## config.mk

```make
export PLATFORM = ihp-sg13g2
export DESIGN_NAME = vc_fifo_flat
export DESIGN_NICKNAME = d
export VERILOG_FILES = /design/src/rtl/vc_fifo_if.sv /design/src/rtl/vc_fifo.sv /design/src/flat_wrapper.sv
export SDC_FILE = /design/constraint.sdc
export NUM_CORES = 1
export LEC_CHECK = 0
export BUFFER_PORTS_ARGS = -buffer_cell sg13g2_buf_2
export CAP_MARGIN = 20
export CORE_ASPECT_RATIO = 2
export CORE_MARGIN = 18
export CORE_UTILIZATION = 31
export CTS_CLUSTER_DIAMETER = 100
export DETAILED_ROUTE_END_ITERATION = 10
export PLACE_DENSITY = 0.56
export REMOVE_ABC_BUFFERS = 1
export SLEW_MARGIN = 20
export SYNTH_ARGS = -nofsm -noshare
export SYNTH_HDL_FRONTEND = slang
export SYNTH_SLANG_ARGS = --single-unit
export TNS_END_PERCENT = 30
```

## constraint.sdc

```tcl
create_clock -name clk -period 1.35 [get_ports clk]
set_clock_uncertainty 0.1 [all_clocks]
set_input_delay 0.27 -clock clk [delete_from_list [all_inputs] [get_ports clk]]
set_output_delay 0.27 -clock clk [all_outputs]
set_load 0.01 [all_outputs]
```

## src/rtl/vc_fifo_if.sv

```systemverilog
// ----------------------------------------------------------------------------
// vc_fifo_if : write/read/status bundle of the multi-VC input buffer
// Rev 1.0    : err_overflow/err_underflow present only with VC_FIFO_ERR_EN
// ----------------------------------------------------------------------------
`default_nettype none

interface vc_fifo_if #(
  parameter int WIDTH  = 64,
  parameter int NUM_VC = 2,
  parameter int DEPTH  = 4
);
  localparam int VC_W  = $clog2(NUM_VC);
  localparam int CNT_W = $clog2(DEPTH + 1);

  logic [WIDTH-1:0]        in_data;
  logic [VC_W-1:0]         in_vc;
  logic                    in_valid;
  logic                    in_ready;
  logic [VC_W-1:0]         out_sel;
  logic [WIDTH-1:0]        out_data;
  logic                    out_valid;
  logic                    out_ready;
  logic [NUM_VC-1:0]       vc_nonempty;
  logic [NUM_VC-1:0]       almost_full;
  logic [NUM_VC*CNT_W-1:0] occupancy;
  logic [NUM_VC-1:0]       credit_ret;
`ifdef VC_FIFO_ERR_EN
  logic [NUM_VC-1:0]       err_overflow;
  logic [NUM_VC-1:0]       err_underflow;

  modport master (
    output in_data, in_vc, in_valid, out_sel, out_ready,
    input  in_ready, out_data, out_valid, vc_nonempty, almost_full,
           occupancy, credit_ret, err_overflow, err_underflow
  );
  modport slave (
    input  in_data, in_vc, in_valid, out_sel, out_ready,
    output in_ready, out_data, out_valid, vc_nonempty, almost_full,
           occupancy, credit_ret, err_overflow, err_underflow
  );
`else
  modport master (
    output in_data, in_vc, in_valid, out_sel, out_ready,
    input  in_ready, out_data, out_valid, vc_nonempty, almost_full,
           occupancy, credit_ret
  );
  modport slave (
    input  in_data, in_vc, in_valid, out_sel, out_ready,
    output in_ready, out_data, out_valid, vc_nonempty, almost_full,
           occupancy, credit_ret
  );
`endif
endinterface

`default_nettype wire

```

## src/rtl/vc_fifo.sv

```systemverilog
// ----------------------------------------------------------------------------
// vc_fifo : NUM_VC independent circular FIFOs, shared write port, selected read
// Rev 1.0 : optional sticky error flags under macro VC_FIFO_ERR_EN
// ----------------------------------------------------------------------------
`default_nettype none

module vc_fifo #(
  parameter int WIDTH  = 64,
  parameter int NUM_VC = 2,
  parameter int DEPTH  = 4
) (
  input wire        clk,
  input wire        rst_n,
  vc_fifo_if.slave  bus
);
  localparam int VC_W  = $clog2(NUM_VC);
  localparam int CNT_W = $clog2(DEPTH + 1);
  localparam int PTR_W = $clog2(DEPTH);
  localparam logic [CNT_W-1:0] FULL_CNT  = CNT_W'(DEPTH);
  localparam logic [CNT_W-1:0] AFULL_CNT = CNT_W'(DEPTH - 1);
  localparam logic [VC_W:0]    VC_LIMIT  = (VC_W + 1)'(NUM_VC);

  logic [WIDTH-1:0]  mem    [NUM_VC][DEPTH];
  logic [PTR_W-1:0]  wr_ptr [NUM_VC];
  logic [PTR_W-1:0]  rd_ptr [NUM_VC];
  logic [CNT_W-1:0]  count  [NUM_VC];
  logic [NUM_VC-1:0] push_vc;
  logic [NUM_VC-1:0] pop_vc;
  logic [NUM_VC-1:0] credit;
  logic [CNT_W-1:0]  in_count;
  logic [CNT_W-1:0]  out_count;
  logic [WIDTH-1:0]  head_data;
  logic              in_vc_ok;
  logic              in_ready;
  logic              out_valid;

  assign in_vc_ok = ({1'b0, bus.in_vc} < VC_LIMIT);

  // Select by comparison so an out-of-range index matches nothing.
  always_comb begin
    in_count  = '0;
    out_count = '0;
    head_data = '0;
    for (int v = 0; v < NUM_VC; v++) begin
      if (bus.in_vc == VC_W'(v)) in_count = count[v];
      if (bus.out_sel == VC_W'(v)) begin
        out_count = count[v];
        head_data = mem[v][rd_ptr[v]];
      end
    end
  end

  assign in_ready  = in_vc_ok && (in_count < FULL_CNT);
  assign out_valid = (out_count != '0);

  always_comb begin
    push_vc = '0;
    pop_vc  = '0;
    for (int v = 0; v < NUM_VC; v++) begin
      push_vc[v] = bus.in_valid && in_ready && (bus.in_vc == VC_W'(v));
      pop_vc[v]  = bus.out_ready && out_valid && (bus.out_sel == VC_W'(v));
    end
  end

  always_ff @(posedge clk) begin
    if (!rst_n) begin
      for (int v = 0; v < NUM_VC; v++) begin
        wr_ptr[v] <= '0;
        rd_ptr[v] <= '0;
        count[v]  <= '0;
      end
      credit <= '0;
    end else begin
      for (int v = 0; v < NUM_VC; v++) begin
        if (push_vc[v]) wr_ptr[v] <= wr_ptr[v] + PTR_W'(1);
        if (pop_vc[v])  rd_ptr[v] <= rd_ptr[v] + PTR_W'(1);
        if (push_vc[v] && !pop_vc[v])      count[v] <= count[v] + CNT_W'(1);
        else if (!push_vc[v] && pop_vc[v]) count[v] <= count[v] - CNT_W'(1);
      end
      credit <= pop_vc;
    end
  end

  // Storage is deliberately left out of reset.
  always_ff @(posedge clk) begin
    for (int v = 0; v < NUM_VC; v++) begin
      if (push_vc[v]) mem[v][wr_ptr[v]] <= bus.in_data;
    end
  end

  assign bus.in_ready   = in_ready;
  assign bus.out_valid  = out_valid;
  assign bus.out_data   = head_data;
  assign bus.credit_ret = credit;

  for (genvar v = 0; v < NUM_VC; v++) begin : g_vc_status
    assign bus.vc_nonempty[v]                 = (count[v] != '0);
    assign bus.almost_full[v]                 = (count[v] >= AFULL_CNT);
    assign bus.occupancy[v*CNT_W +: CNT_W]    = count[v];
  end

`ifdef VC_FIFO_ERR_EN
  logic [NUM_VC-1:0] err_ovf;
  logic [NUM_VC-1:0] err_unf;

  // Flags observe raw requests; the data path ignores them.
  always_ff @(posedge clk) begin
    if (!rst_n) begin
      err_ovf <= '0;
      err_unf <= '0;
    end else begin
      for (int v = 0; v < NUM_VC; v++) begin
        if (bus.in_valid && (bus.in_vc == VC_W'(v)) && (count[v] == FULL_CNT))
          err_ovf[v] <= 1'b1;
        if (bus.out_ready && (bus.out_sel == VC_W'(v)) && (count[v] == '0))
          err_unf[v] <= 1'b1;
      end
    end
  end

  assign bus.err_overflow  = err_ovf;
  assign bus.err_underflow = err_unf;
`endif
endmodule

`default_nettype wire

```

## src/flat_wrapper.sv

```systemverilog
// flat-port wrapper written by rule: the top's interface ports become plain ports
module vc_fifo_flat 
#(
  parameter int WIDTH  = 64,
  parameter int NUM_VC = 2,
  parameter int DEPTH  = 4
)
  (clk, rst_n, bus_in_data, bus_in_vc, bus_in_valid, bus_out_sel, bus_out_ready, bus_in_ready, bus_out_data, bus_out_valid, bus_vc_nonempty, bus_almost_full, bus_occupancy, bus_credit_ret);
  vc_fifo_if #(.WIDTH(WIDTH), .NUM_VC(NUM_VC), .DEPTH(DEPTH)) bus_i ();
  input wire clk;
  input wire rst_n;
  input wire logic [$bits(bus_i.in_data)-1:0] bus_in_data;
  input wire logic [$bits(bus_i.in_vc)-1:0] bus_in_vc;
  input wire logic [$bits(bus_i.in_valid)-1:0] bus_in_valid;
  input wire logic [$bits(bus_i.out_sel)-1:0] bus_out_sel;
  input wire logic [$bits(bus_i.out_ready)-1:0] bus_out_ready;
  output wire logic [$bits(bus_i.in_ready)-1:0] bus_in_ready;
  output wire logic [$bits(bus_i.out_data)-1:0] bus_out_data;
  output wire logic [$bits(bus_i.out_valid)-1:0] bus_out_valid;
  output wire logic [$bits(bus_i.vc_nonempty)-1:0] bus_vc_nonempty;
  output wire logic [$bits(bus_i.almost_full)-1:0] bus_almost_full;
  output wire logic [$bits(bus_i.occupancy)-1:0] bus_occupancy;
  output wire logic [$bits(bus_i.credit_ret)-1:0] bus_credit_ret;
  assign bus_i.in_data = bus_in_data;
  assign bus_i.in_vc = bus_in_vc;
  assign bus_i.in_valid = bus_in_valid;
  assign bus_i.out_sel = bus_out_sel;
  assign bus_i.out_ready = bus_out_ready;
  assign bus_in_ready = bus_i.in_ready;
  assign bus_out_data = bus_i.out_data;
  assign bus_out_valid = bus_i.out_valid;
  assign bus_vc_nonempty = bus_i.vc_nonempty;
  assign bus_almost_full = bus_i.almost_full;
  assign bus_occupancy = bus_i.occupancy;
  assign bus_credit_ret = bus_i.credit_ret;
  vc_fifo #(.WIDTH(WIDTH), .NUM_VC(NUM_VC), .DEPTH(DEPTH)) u_core (.clk(clk), .rst_n(rst_n), .bus(bus_i));
endmodule
```

## After elaboration in Yosys (flattened, before gate mapping)

Memory sizes are Yosys's and may differ from the RTL's.
Index checks and enable logic that the tools add are counted.

- Register bits: 2
- Memories: 4
- Input port bits: 70
- Logic and storage cells: 109
- RAM bits: 526

- Bitwise logic cells: 14
- Magnitude comparators: 9
- Add/subtract/negate cells: 8
- Multiplexer cells: 53
- Reductions and logical operators: 20

Memories:

| name | depth | width | read ports | clocked after memory_dff | wr ports | RTL line | RTL |
|---|---|---|---|---|---|---|---|
| u_core.mem | 2 | 256 | 2 | 0 | 1 | vc_fifo.sv:23 | `logic [WIDTH-1:0] mem [NUM_VC][DEPTH];` |
| u_core.count | 2 | 3 | 2 | 0 | 2 | vc_fifo.sv:26 | `logic [CNT_W-1:0] count [NUM_VC];` |
| u_core.rd_ptr | 2 | 2 | 2 | 0 | 2 | vc_fifo.sv:25 | `logic [PTR_W-1:0] rd_ptr [NUM_VC];` |
| u_core.wr_ptr | 2 | 2 | 2 | 0 | 2 | vc_fifo.sv:24 | `logic [PTR_W-1:0] wr_ptr [NUM_VC];` |

Operator list:

| operator | number |
|---|---|
| $mux 256 | 4 |
| $mux 64 | 7 |
| $bmux 64 s2 | 2 |
| $demux 64 s2 | 2 |
| $reduce_or 256->1 | 1 |
| $mux 1 | 28 |
| $mux 3 | 6 |
| $ge 3x3->1 const B | 4 |
| $logic_and 1x1->1 | 12 |
| $not 2->3 | 4 |
| $reduce_bool 3->1 | 3 |
| $add 2x1->2 const B | 4 |
| $mux 2 | 4 |
| $or 1x1->1 | 8 |
| $add 3x1->3 const B | 2 |
| $ge 3x2->1 const B | 2 |
| $lt 3x1->1 const B | 2 |
| $sub 3x1->3 const B | 2 |
| $logic_not 1->1 | 4 |
| $lt 3x3->1 const B | 1 |
| $not 1->1 | 2 |

## Depth between registers and ports, before layout

Gate-level depths: netlist of the first run.
An unclocked memory read counts as a cell.

- Depth in word-level cells: 12
- Gate-level depth with buffers: 8
- Depth with buffers taken out: 4

## Worst setup path before layout of the first run

OpenSTA, ideal clock, no wires.

- Kind: register -> output
- From: memory u_core.rd_ptr[0][2] in the netlist's numbering
- To: output bus_out_data[54]
- Arrival: 0.950 ns
- Slack: 0.030 ns
- Cell stages (with the launch flop): 6
- Cells stage by stage: dfrbpq_1 > buf_1 > buf_4 > buf_4 > mux4_1 > mux2_1

RTL lines:

| what | RTL line | RTL |
|---|---|---|
| start, declared | vc_fifo.sv:25 |  |
| end, declared | flat_wrapper.sv:18 | `output wire logic [$bits(bus_i.out_data)-1:0] bus_out_data;` |

==> results of run 1 <==
## cell usage after synthesis (2+ instances only)
| master | number | share of area (%) |
|---|---|---|
| buf_16 | 11 | 1.1 |
| nand2_1 | 3 | 0.049 |
| mux2_1 | 578 | 23 |
| a21oi_1 | 7 | 0.14 |
| nor4_1 | 3 | 0.073 |
| inv_1 | 7 | 0.085 |
| buf_8 | 49 | 2.6 |
| buf_4 | 13 | 0.42 |
| or2_1 | 2 | 0.041 |
| nor2b_1 | 2 | 0.041 |
| nor2_1 | 14 | 0.23 |
| buf_2 | 20 | 0.41 |
| buf_1 | 84 | 1.4 |
| xor2_1 | 3 | 0.097 |
| o21ai_1 | 9 | 0.18 |
| nor3_2 | 7 | 0.26 |
| or3_1 | 3 | 0.085 |
| nand3_1 | 6 | 0.12 |
| dfrbpq_1 | 528 | 58 |
| a22oi_1 | 3 | 0.073 |
| mux4_1 | 128 | 11 |
| nand2b_1 | 2 | 0.041 |
| xnor2_1 | 5 | 0.16 |
| and2_1 | 3 | 0.061 |
## state kept, by name (all words and copies together) (netlist names)
name	cells
u_core.rd_ptr	4
u_core.count	6
u_core.wr_ptr	4
u_core.bus.credit_ret	2
u_core.mem	512
## layout by cell type (no fill, tap or decap), types with 3 or more instances in the layout
cell type      instances
mux2_1               570
tiehi                528
dfrbpq_1             525
buf_2                168
buf_16               155
mux4_1               128
buf_8                 95
dlygate4sd3_1         49
buf_1                 38
buf_4                 21
nor2_1                13
o21ai_1                9
mux2_2                 8
a21oi_1                7
inv_1                  7
nor3_2                 7
nand3_1                6
xnor2_1                5
or3_1                  3
nand2_1                3
xor2_1                 3
and2_1                 3
nor4_1                 3
a22oi_1                3
dfrbpq_2               3
## per-layer routing
layer / vias to the layer above / global-route usage (%) / wire length, µm
Metal1: 7286 / - / -
Metal2: 6152 / 17.5 / 51800
Metal3: 93 / 9.48 / 34300
Metal4: 4 / 0.0291 / 769
Metal5: - / 0 / 27
## what timing repair did
action                     in CTS  in global routing
hold endpoints to repair      120                137
setup buffers                   5                  3
hold buffers                   26                 23
setup endpoints to repair     134                212
gates resized for setup        61                 37
## kinds of logic after synthesis
kind of cell / synth area share, %
mux: 34.3
flops: 57.8
buf+inv: 5.99
simple gates: 1.19
compound gates: 0.397
xor+xnor: 0.260
other cells: 0.0162
## worst max path at each step
stage,startpoint,endpoint,slack (ns),cells past startpoint
4_1_cts,u_core.rd_ptr[0][0],bus_out_data[51],-0.45,6
3_5_place_dp,bus_in_vc,u_core.mem[0][500],-0.20,8
5_1_grt,u_core.rd_ptr[0][0],bus_out_data[51],-0.50,6
2_1_floorplan,bus_in_vc,u_core.mem[0][0],-1.73,4
6_report,u_core.rd_ptr[0][0],bus_out_data[60],-0.32,6
3_3_place_gp,bus_in_vc,u_core.mem[0][333],-0.23,8
## per-stage QoR
stage / hold WS (ns) / total power [mW] / TNS [ns] / instance area [µm²] / worst slack (ns)
final: 0.0882 / 47.8 / -17.97 / 58200 / -0.319
after global routing: 0.00302 / 49.4 / -35.36 / 58200 / -0.504
after CTS: 0.00105 / 48.1 / -26.69 / 57400 / -0.452
after detailed placement: 0.209 / 32.3 / -49.17 / 51900 / -0.199
after global placement: 0.208 / 32.1 / -53.99 / 51900 / -0.226
after floorplan: 0.199 / 30.3 / -837.68 / 45900 / -1.73
## final cells by class
class / count / area [µm²]
Tie cell: 528 / 3830
Sequential cell: 528 / 25900
Timing Repair Buffer: 429 / 7780
Multi-Input combinational cell: 785 / 16200
Clock inverter: 2 / 21.8
Clock buffer: 97 / 4400
Fill cell: 8205 / 84900
Inverter: 8 / 45.4
## report_power, final
group | total, mW | internal (mW) | switching, mW
clock network | 15.5 | 10.4 | 5.07
registers | 26.7 | 25.6 | 1.16
logic | 5.56 | 3.66 | 1.90
==> impl_metrics.csv, run 1 <==
group,metric,value,unit
floorplanning,initial_core_util,31.3,%
drt,drt_first_pass_iters,4,
synthesis,synth.ff_latch_count,528,
clock_tree,cts_buffers,84,
worst_setup_path,critPathRequiredTime,0.98,ns
global_route,grt_pass1_wl,128,mm
sta,setup_violations,67,
sta,finalCriticalPeriod,1.67,ns
sta,fanout_violations,1,
layout,layout.nets,2434,
sta,post-route-period-util,124,%
layout,diodes,0,
clock_tree,clkSinkCount,528,
floorplanning,tap_cells,0,
place,dp.cells,2222,
place,place.gp.congestion,0.492,
floorplanning,die_x,305,µm
sta,slew_violations,0,
global_route,overflow,0,
drt,drc,0,
synthesis,synth.distinct_cells,33,
worst_setup_path,cp.arrival,1.30,ns
drt,drt_iter0_markers,506,
pwr,power_density,822,nW/µm²
flow_run,maxCapViolations,0,
place,hpwlAfterDp,65.8,mm
floorplanning,core,143000,µm²
pwr,vdd_drop_max,12.7,mV
drt,ant_nets,0,
worst_setup_path,crit_path_frequent_cell,"buf_16",
worst_setup_path,cp-start-kind,"flip-flop",
floorplanning,dieHeight,573,µm
floorplanning,rows,141,
sta,max_slew.worst_pin.slew,0.227,ns
layout,synthToLayoutAreaGrowth,30.0,%
floorplanning,die_area,175000,µm²
worst_setup_path,rr_startpoint,"u_core.count[1][2]",
worst_setup_path,max_stage_delay,0.21,ns
worst_setup_path,cp.buffers_inverters,4,
worst_setup_path,r2r_slack,-0.01,ns
run_status,failed_checks,"max-fanout violations, negative setup slack",
global_route,grt_pass1_vias,15400,
global_route,gr-usage-all-layers,6.54,%
worst_setup_path,worstSetupPathType,"flip-flop to output pin",
sta,max_freq,0.599,GHz
worst_setup_path,r2r_cells,7,
clock_tree,insertion_delay,0.33,ns
layout,drive_above_1_share,19.6,%
pwr,p_leak,5830,nW
sta,rsz0062_at_grt,"yes",
worst_setup_path,cp_max_fo,8,
worst_setup_path,slowest_stage,"dfrbpq_2",
synthesis,ys_seq_area_share,57.8,%
worst_setup_path,crit_path_end_kind,"output pin",
synthesis,netlist_area,44700,µm²
clock_tree,cts-root-buf,"buf_16",
global_route,grt_start_max_net_pins,17,
synthesis,synthFlopType,"dfrbpq_1",
worst_setup_path,cpLargestDelayFamily,"buffers and inverters",
hold_path,hp-class,"input pin to flip-flop",
synthesis,ys.warnings.count,1,
hold_path,hp-start,"bus_in_data[55]",
hold_path,min_path_cells,2,
clock_tree,cts_tree,"built",
drt,routed_wirelength,86.9,mm
clock_tree,path_clk_slew,0.02,ns
run_status,status,"finished, violations left",
clock_tree,clockBufferDepth,3,
floorplanning,ios,148,
global_route,grt_antenna_before_repair,0,
drt,wl_per_cell,36.5,µm
hold_path,holdPathEnd,"u_core.mem[0][375]",
place,numPortBuffers,147,
sta,hold_violations,0,
synthesis,syn_inst,1499,
drt,vias,13500,
sta,setup_slack,-0.319,ns
worst_setup_path,r2r_end,"u_core.mem[0][496]",
clock_tree,htreeDepth,4,
worst_setup_path,worstPathCellList,"buf_8 > buf_16 > buf_16 > mux4_1 > mux2_1 > buf_2",
layout,final_core_util,40.7,%
drt,via_per_inst,5.69,
synthesis,avgSynthCellArea,29.8,µm²
layout,stdcell_count,2377,
sta,maxSlewHeadroom,91.0,%
Note: power is estimated with default switching activity, not from simulation.
==> run 2: changes to the inputs <==
--- a/config.mk
+++ b/config.mk
@@ -5,6 +5,7 @@
 export SDC_FILE = /design/constraint.sdc
 export NUM_CORES = 1
 export LEC_CHECK = 0
+export ABC_AREA = 1
 export BUFFER_PORTS_ARGS = -buffer_cell sg13g2_buf_2
 export CAP_MARGIN = 20
 export CORE_ASPECT_RATIO = 2
==> impl_metrics.csv, run 2 <==
group,metric,value,unit
run_status,status,"finished, violations left",
run_status,failed_checks,"max-fanout violations, negative setup slack",
layout,largest_reg_flops,512,
pwr,total_power,57.0,mW
global_route,grt_pass1_vias,21500,
place,dp.cells,3670,
sta,holdWs,0.0399,ns
synthesis,synth.ff_latch_count,528,
sta,slew_violations,0,
sta,maxSlewHeadroom,91.7,%
sta,fanout_violations,1,
clock_tree,clockBufferDepth,3,
worst_setup_path,worstSetupPathType,"flip-flop to output pin",
flow_run,maxCapViolations,0,
synthesis,synth_area_leaders,"dfrbpq_1 57%, o21ai_1 10%, a21oi_1 7.8%",
layout,drive_above_1_share,18.2,%
drt,drc,0,
synthesis,synthTopCellsByCount,"528 x dfrbpq_1, 518 x o21ai_1, 391 x a21oi_1",
floorplanning,ios,148,
sta,setup_violations,64,
synthesis,yosysTopAreaCell,"dfrbpq_1",
global_route,grt_start_max_net_pins,17,
pwr,power_density,918,nW/µm²
drt,via_per_inst,5.32,
synthesis,synthFlopType,"dfrbpq_1",
clock_tree,cts-root-buf,"buf_16",
place,dp_slack,-0.236,ns
pwr,p_leak,5730,nW
layout,final_core_util,42.5,%
pwr,vdd_drop_max,17.7,mV
clock_tree,cts_tree,"built",
floorplanning,core,146000,µm²
hold_path,hp-class,"input pin to flip-flop",
synthesis,ys_seq_area_share,56.9,%
sta,setup_slack,-0.339,ns
layout,mostFrequentLayoutCell,"tiehi",
sta,finalSetupTns,-18.09,ns
drt,ant_nets,0,
synthesis,avgSynthCellArea,16.3,µm²
drt,vias,20500,
synthesis,syn_inst,2783,
floorplanning,rows,143,
layout,synthToLayoutAreaGrowth,36.5,%
floorplanning,die_area,177000,µm²
floorplanning,die_x,307,µm
worst_setup_path,crit_path_end_kind,"output pin",
layout,mostFrequentLayoutCells,"528 x tiehi, 521 x dfrbpq_1, 518 x o21ai_1",
worst_setup_path,cp_max_fo,8,
global_route,grt_antenna_before_repair,0,
worst_setup_path,cp-start-kind,"flip-flop",
drt,routed_wirelength,92.2,mm
drt,drt_iter0_markers,733,
clock_tree,htreeDepth,4,
synthesis,netlist_area,45500,µm²
place,place_area,54900,µm²
synthesis,synth.distinct_cells,26,
worst_setup_path,cp.arrival,1.32,ns
synthesis,netlist.area_leader.share,56.9,%
drt,wl_per_cell,24.0,µm
place,place.gp.congestion,0.502,
sta,max_slew.worst_pin.slew,0.209,ns
layout,fillCellCount,8773,
layout,layout.nets,3903,
synthesis,synth_most_common_cell,"dfrbpq_1",
layout,diodes,0,
floorplanning,dieHeight,578,µm
floorplanning,tap_cells,0,
layout,stdcell_count,3845,
drt,drt_first_pass_iters,4,
place,hpwlAfterDp,70.5,mm
layout,fin_area,62000,µm²
global_route,grt_pass1_wl,142,mm
sta,max_freq,0.592,GHz
sta,finalCriticalPeriod,1.69,ns
sta,rsz0062_at_grt,"yes",
clock_tree,clkSinkCount,528,
clock_tree,cts_buffers,83,
place,numPortBuffers,147,
clock_tree,path_clk_slew,0.02,ns
sta,post-route-period-util,125,%
global_route,overflow,0,
synthesis,ys.warnings.count,1,
worst_setup_path,critPathRequiredTime,0.98,ns
global_route,gr-usage-all-layers,6.68,%
floorplanning,initial_core_util,31.1,%
clock_tree,insertion_delay,0.33,ns
sta,hold_violations,0,
==> run 2: cell types whose count changed in the layout (fill, tap and decap cells not counted), moves of 196 or more <==
cell,delta
mux2_1,-508
a21oi_1,+318
inv_1,+196
nand2_1,+347
o21ai_1,+509
nor2_1,+278
==> run 2: cell families (layout without fill, tap and decap cells) <==
logic type	count (synthesis)	after routing	share of synthesized area, %
DFF	528	528	56.9
muxes	64	64	2.55
other	1	528	0.0160
AOI/OAI and AO/OA	975	975	19.7
buffers and inverters	432	967	7.77
xor gates and xnor gates	2	2	0.0639
and+or+nand+nor	781	781	13.0
==> run 2: path summary, 6_finish.rpt <==
kind | startpoint | end | slack [ns] | cells after the start
worst max-delay path | u_core.rd_ptr[0][0] | bus_out_data[49] | -0.34 | 10
worst min-delay path | bus_in_data[17] | u_core.mem[0][401] | 0.04 | 3
worst max register to register | u_core.count[0][2] | u_core.mem[0][47] | 0.10 | 10
worst min register to register | u_core.mem[0][92] | u_core.mem[0][92] | 0.18 | 2
==> run 2: timing repair <==
item	in CTS	in global routing
hold buffers	63	0
endpoints found under the hold margin	63	0
setup endpoints to repair	87	207
setup buffers	4	14
pin swaps	26	49
gates resized for setup	112	115
==> run 2: power by group <==
group          internal [mW]  switching (mW)  total (mW)
Clock                   10.4            4.97        15.4
Combinational           6.97            6.69        13.7
Sequential              26.7            1.23        27.9
==> run 2: critical path, cell delays in order, from the launching register on <==
cell	delay, ns
dfrbpq_2	0.20
inv_4	0.06
buf_4	0.11
buf_4	0.11
buf_2	0.09
a21oi_1	0.06
o21ai_1	0.06
o21ai_1	0.08
nor2_2	0.08
a21oi_1	0.04
buf_2	0.10
==> run 2: cell type report <==
cell class	instances	area (µm²)	area share, %
timing repair buffer	658	10200	16.4
clock buffer	97	4400	7.09
sequential	528	25900	41.7
multi-input combinational	1822	16600	26.7
tie	528	3830	6.18
inverter	212	1190	1.92
==> run 2: layer usage <==
layer | global-route usage, % | wire, µm | vias up
Metal3 | 11.9 | 44200 | 148
Metal5 | 0 | 48 | -
Metal4 | 0 | 899 | 3
Metal1 | - | - | 11300
Metal2 | 15.0 | 47000 | 9013
==> run 3: changes to the inputs <==
--- a/config.mk
+++ b/config.mk
@@ -10,11 +10,13 @@
 export CAP_MARGIN = 20
 export CORE_ASPECT_RATIO = 2
 export CORE_MARGIN = 18
-export CORE_UTILIZATION = 31
+export CORE_UTILIZATION = 55
+export CTS_BUF_LIST = sg13g2_buf_8
 export CTS_CLUSTER_DIAMETER = 100
 export DETAILED_ROUTE_END_ITERATION = 10
-export PLACE_DENSITY = 0.56
+export PLACE_DENSITY = 0.86
 export REMOVE_ABC_BUFFERS = 1
+export SKIP_LAST_GASP = 1
 export SLEW_MARGIN = 20
 export SYNTH_ARGS = -nofsm -noshare
 export SYNTH_HDL_FRONTEND = slang
==> impl_metrics.csv, run 3 (synthesized netlist as in run 2, its figures left out) <==
group,metric,value,unit
place,numPortBuffers,147,
pwr,total_power,51.2,mW
pwr,share_seq_of_total_power,54.6,%
clock_tree,insertion_delay,0.35,ns
sta,hold_violations,0,
worst_setup_path,r2r_cells,11,
global_route,grt_start_max_net_pins,17,
clock_tree,clockBufferDepth,3,
floorplanning,rows,107,
layout,synthToLayoutAreaGrowth,30.9,%
sta,max_freq,0.568,GHz
clock_tree,cts_tree,"built",
run_status,status,"finished, violations left",
clock_tree,clkSinkCount,528,
layout,final_core_util,72.5,%
pwr,vdd_drop_max,41.8,mV
worst_setup_path,cp_max_fo,8,
drt,wl_metal4,6.36,mm
layout,mostFrequentLayoutCell,"tiehi",
sta,maxSlewHeadroom,91.2,%
drt,drc,0,
drt,drt_iter0_markers,1592,
sta,max_slew.worst_pin.slew,0.222,ns
pwr,power_density,860,nW/µm²
drt,metal3_length,34.1,mm
sta,post-route-period-util,130,%
layout,diodes,0,
place,place.gp.congestion,0.502,
drt,vias,22400,
drt,wl_metal2,55.7,mm
clock_tree,cts_buffers,83,
flow_run,maxCapViolations,0,
worst_setup_path,rr_startpoint,"u_core.count[1][2]",
clock_tree,cts-root-buf,"buf_8",
run_status,failed_checks,"max-fanout violations, negative setup slack",
worst_setup_path,cpLargestDelayFamily,"buffers and inverters",
worst_setup_path,worstSetupPathType,"flip-flop to output pin",
worst_setup_path,cp-start-kind,"flip-flop",
drt,ant_nets,0,
worst_setup_path,crit_path_frequent_cell,"buf_16",
place,dp_slack,-0.317,ns
floorplanning,core,82100,µm²
pwr,comb_power_share,27.2,%
worst_setup_path,slowest_stage,"dfrbpq_2",
global_route,gr-usage-all-layers,11.5,%
global_route,grt_antenna_before_repair,0,
worst_setup_path,r2r_end,"u_core.mem[0][388]",
floorplanning,initial_core_util,55.4,%
sta,setup_slack,-0.409,ns
sta,slew_violations,0,
global_route,overflow,0,
worst_setup_path,cp.buffers_inverters,6,
sta,fanout_violations,1,
clock_tree,htreeDepth,4,
hold_path,min_path_cells,4,
sta,finalCriticalPeriod,1.76,ns
floorplanning,tap_cells,0,
floorplanning,die_area,106000,µm²
worst_setup_path,worstPathCellList,"inv_4 > buf_8 > buf_16 > buf_16 > buf_16 > a21oi_1 > o21ai_1 > o21ai_1 > nor2_2 > a21oi_2 > buf_2",
worst_setup_path,cp.arrival,1.39,ns
hold_path,hp-start,"bus_out_ready",
floorplanning,ios,148,
layout,drive_above_1_share,17.2,%
worst_setup_path,crit_path_end_kind,"output pin",
drt,routed_wirelength,96.1,mm
layout,mostFrequentLayoutCells,"528 x tiehi, 519 x dfrbpq_1, 518 x o21ai_1",
floorplanning,die_x,239,µm
drt,via_per_inst,5.77,
worst_setup_path,critPathRequiredTime,0.98,ns
pwr,p_leak,1910,nW
sta,setup_violations,64,
pwr,intPower,38.8,mW
hold_path,holdPathEnd,"u_core.bus.credit_ret[0]",
global_route,grt_pass1_vias,21300,
worst_setup_path,r2r_slack,0.01,ns
place,hpwlAfterDp,69.1,mm
pwr,clockPowerShare,18.2,%
global_route,grt_pass1_wl,145,mm
pwr,power_switching,12.3,mW
layout,largest_reg_flops,512,
floorplanning,dieHeight,443,µm
worst_setup_path,max_stage_delay,0.21,ns
clock_tree,path_clk_slew,0.04,ns
drt,drt_first_pass_iters,5,
hold_path,hp-class,"input pin to flip-flop",
drt,wl_per_cell,24.7,µm
pwr,swShare,24.1,%
sta,rsz0062_at_grt,"yes",
layout,layout.nets,3945,
[run 3: cell count changes in the layout (fill, tap and decap cells not counted), sizes merged]
cell / change
buf: +40
dlygate4sd3: +2
[run 3: tightest hold or removal path: cells and delay by family]
kind	cells	cell delay (ns)
AND/OR/NAND/NOR	2	0.13
buffers and inverters	2	0.17
[run 3: power groups by stage]
stage               Clock (mW)  Combinational (mW)  Sequential, mW
finish                    9.31                13.9            27.9
global route              9.88                15.2            28.2
CTS                       9.31                13.1            27.9
detailed placement           0                12.2            28.1
global placement             0                11.7            27.9
floorplan                    0                6.70            28.0
[run 3: layout make-up]
class	instances	area [µm²]
clock buffer	97	2290
inverter	212	1190
fill	3438	22600
sequential	528	25900
multi-input combinational	1822	16500
timing repair buffer	700	9860
tie	528	3830
[run 3: how the worst max path moves through the flow]
stage / from / depth (start not counted) / end / slack (ns)
floorplan: bus_in_vc / 4 / u_core.mem[0][0] / -3.37
global placement: u_core.rd_ptr[0][1] / 8 / bus_out_data[24] / -0.11
detailed placement: u_core.rd_ptr[0][2] / 9 / bus_out_data[60] / -0.32
CTS: u_core.rd_ptr[0][0] / 11 / bus_out_data[32] / -0.42
global route: u_core.rd_ptr[0][0] / 9 / bus_out_data[36] / -0.54
finish: u_core.rd_ptr[0][0] / 11 / bus_out_data[27] / -0.41
[run 3: layer usage]
layer   vias to the layer above  global-route usage (%)  share of wire, %
Metal1                    11400                       -                 -
Metal2                    10200                    32.9                58
Metal3                      890                    14.5                35
Metal4                        0                   0.657               6.6
Metal5                        -                       0                 0
[run 3: timing repair]
item | in CTS | in global routing
hold buffers | 65 | 0
gates cloned | 0 | 0
setup buffers | 13 | 20
endpoints found under the setup margin | 111 | 279
endpoints found under the hold margin | 65 | 0
resized for setup | 86 | 93
pin swaps | 21 | 46
[run 3: through the flow]
stage	instances	TNS [ns]	instance area [µm²]	hold slack (ns)
3_3_place_gp	3686	-5.70	54700	0.174
4_1_cts	3868	-26.17	58800	0.112
5_1_grt	3887	-32.11	59500	0.107
3_5_place_dp	3693	-20.14	54700	0.179
2_1_floorplan	3090	-1161.28	46900	0.166
6_report	3887	-20.95	59500	0.159
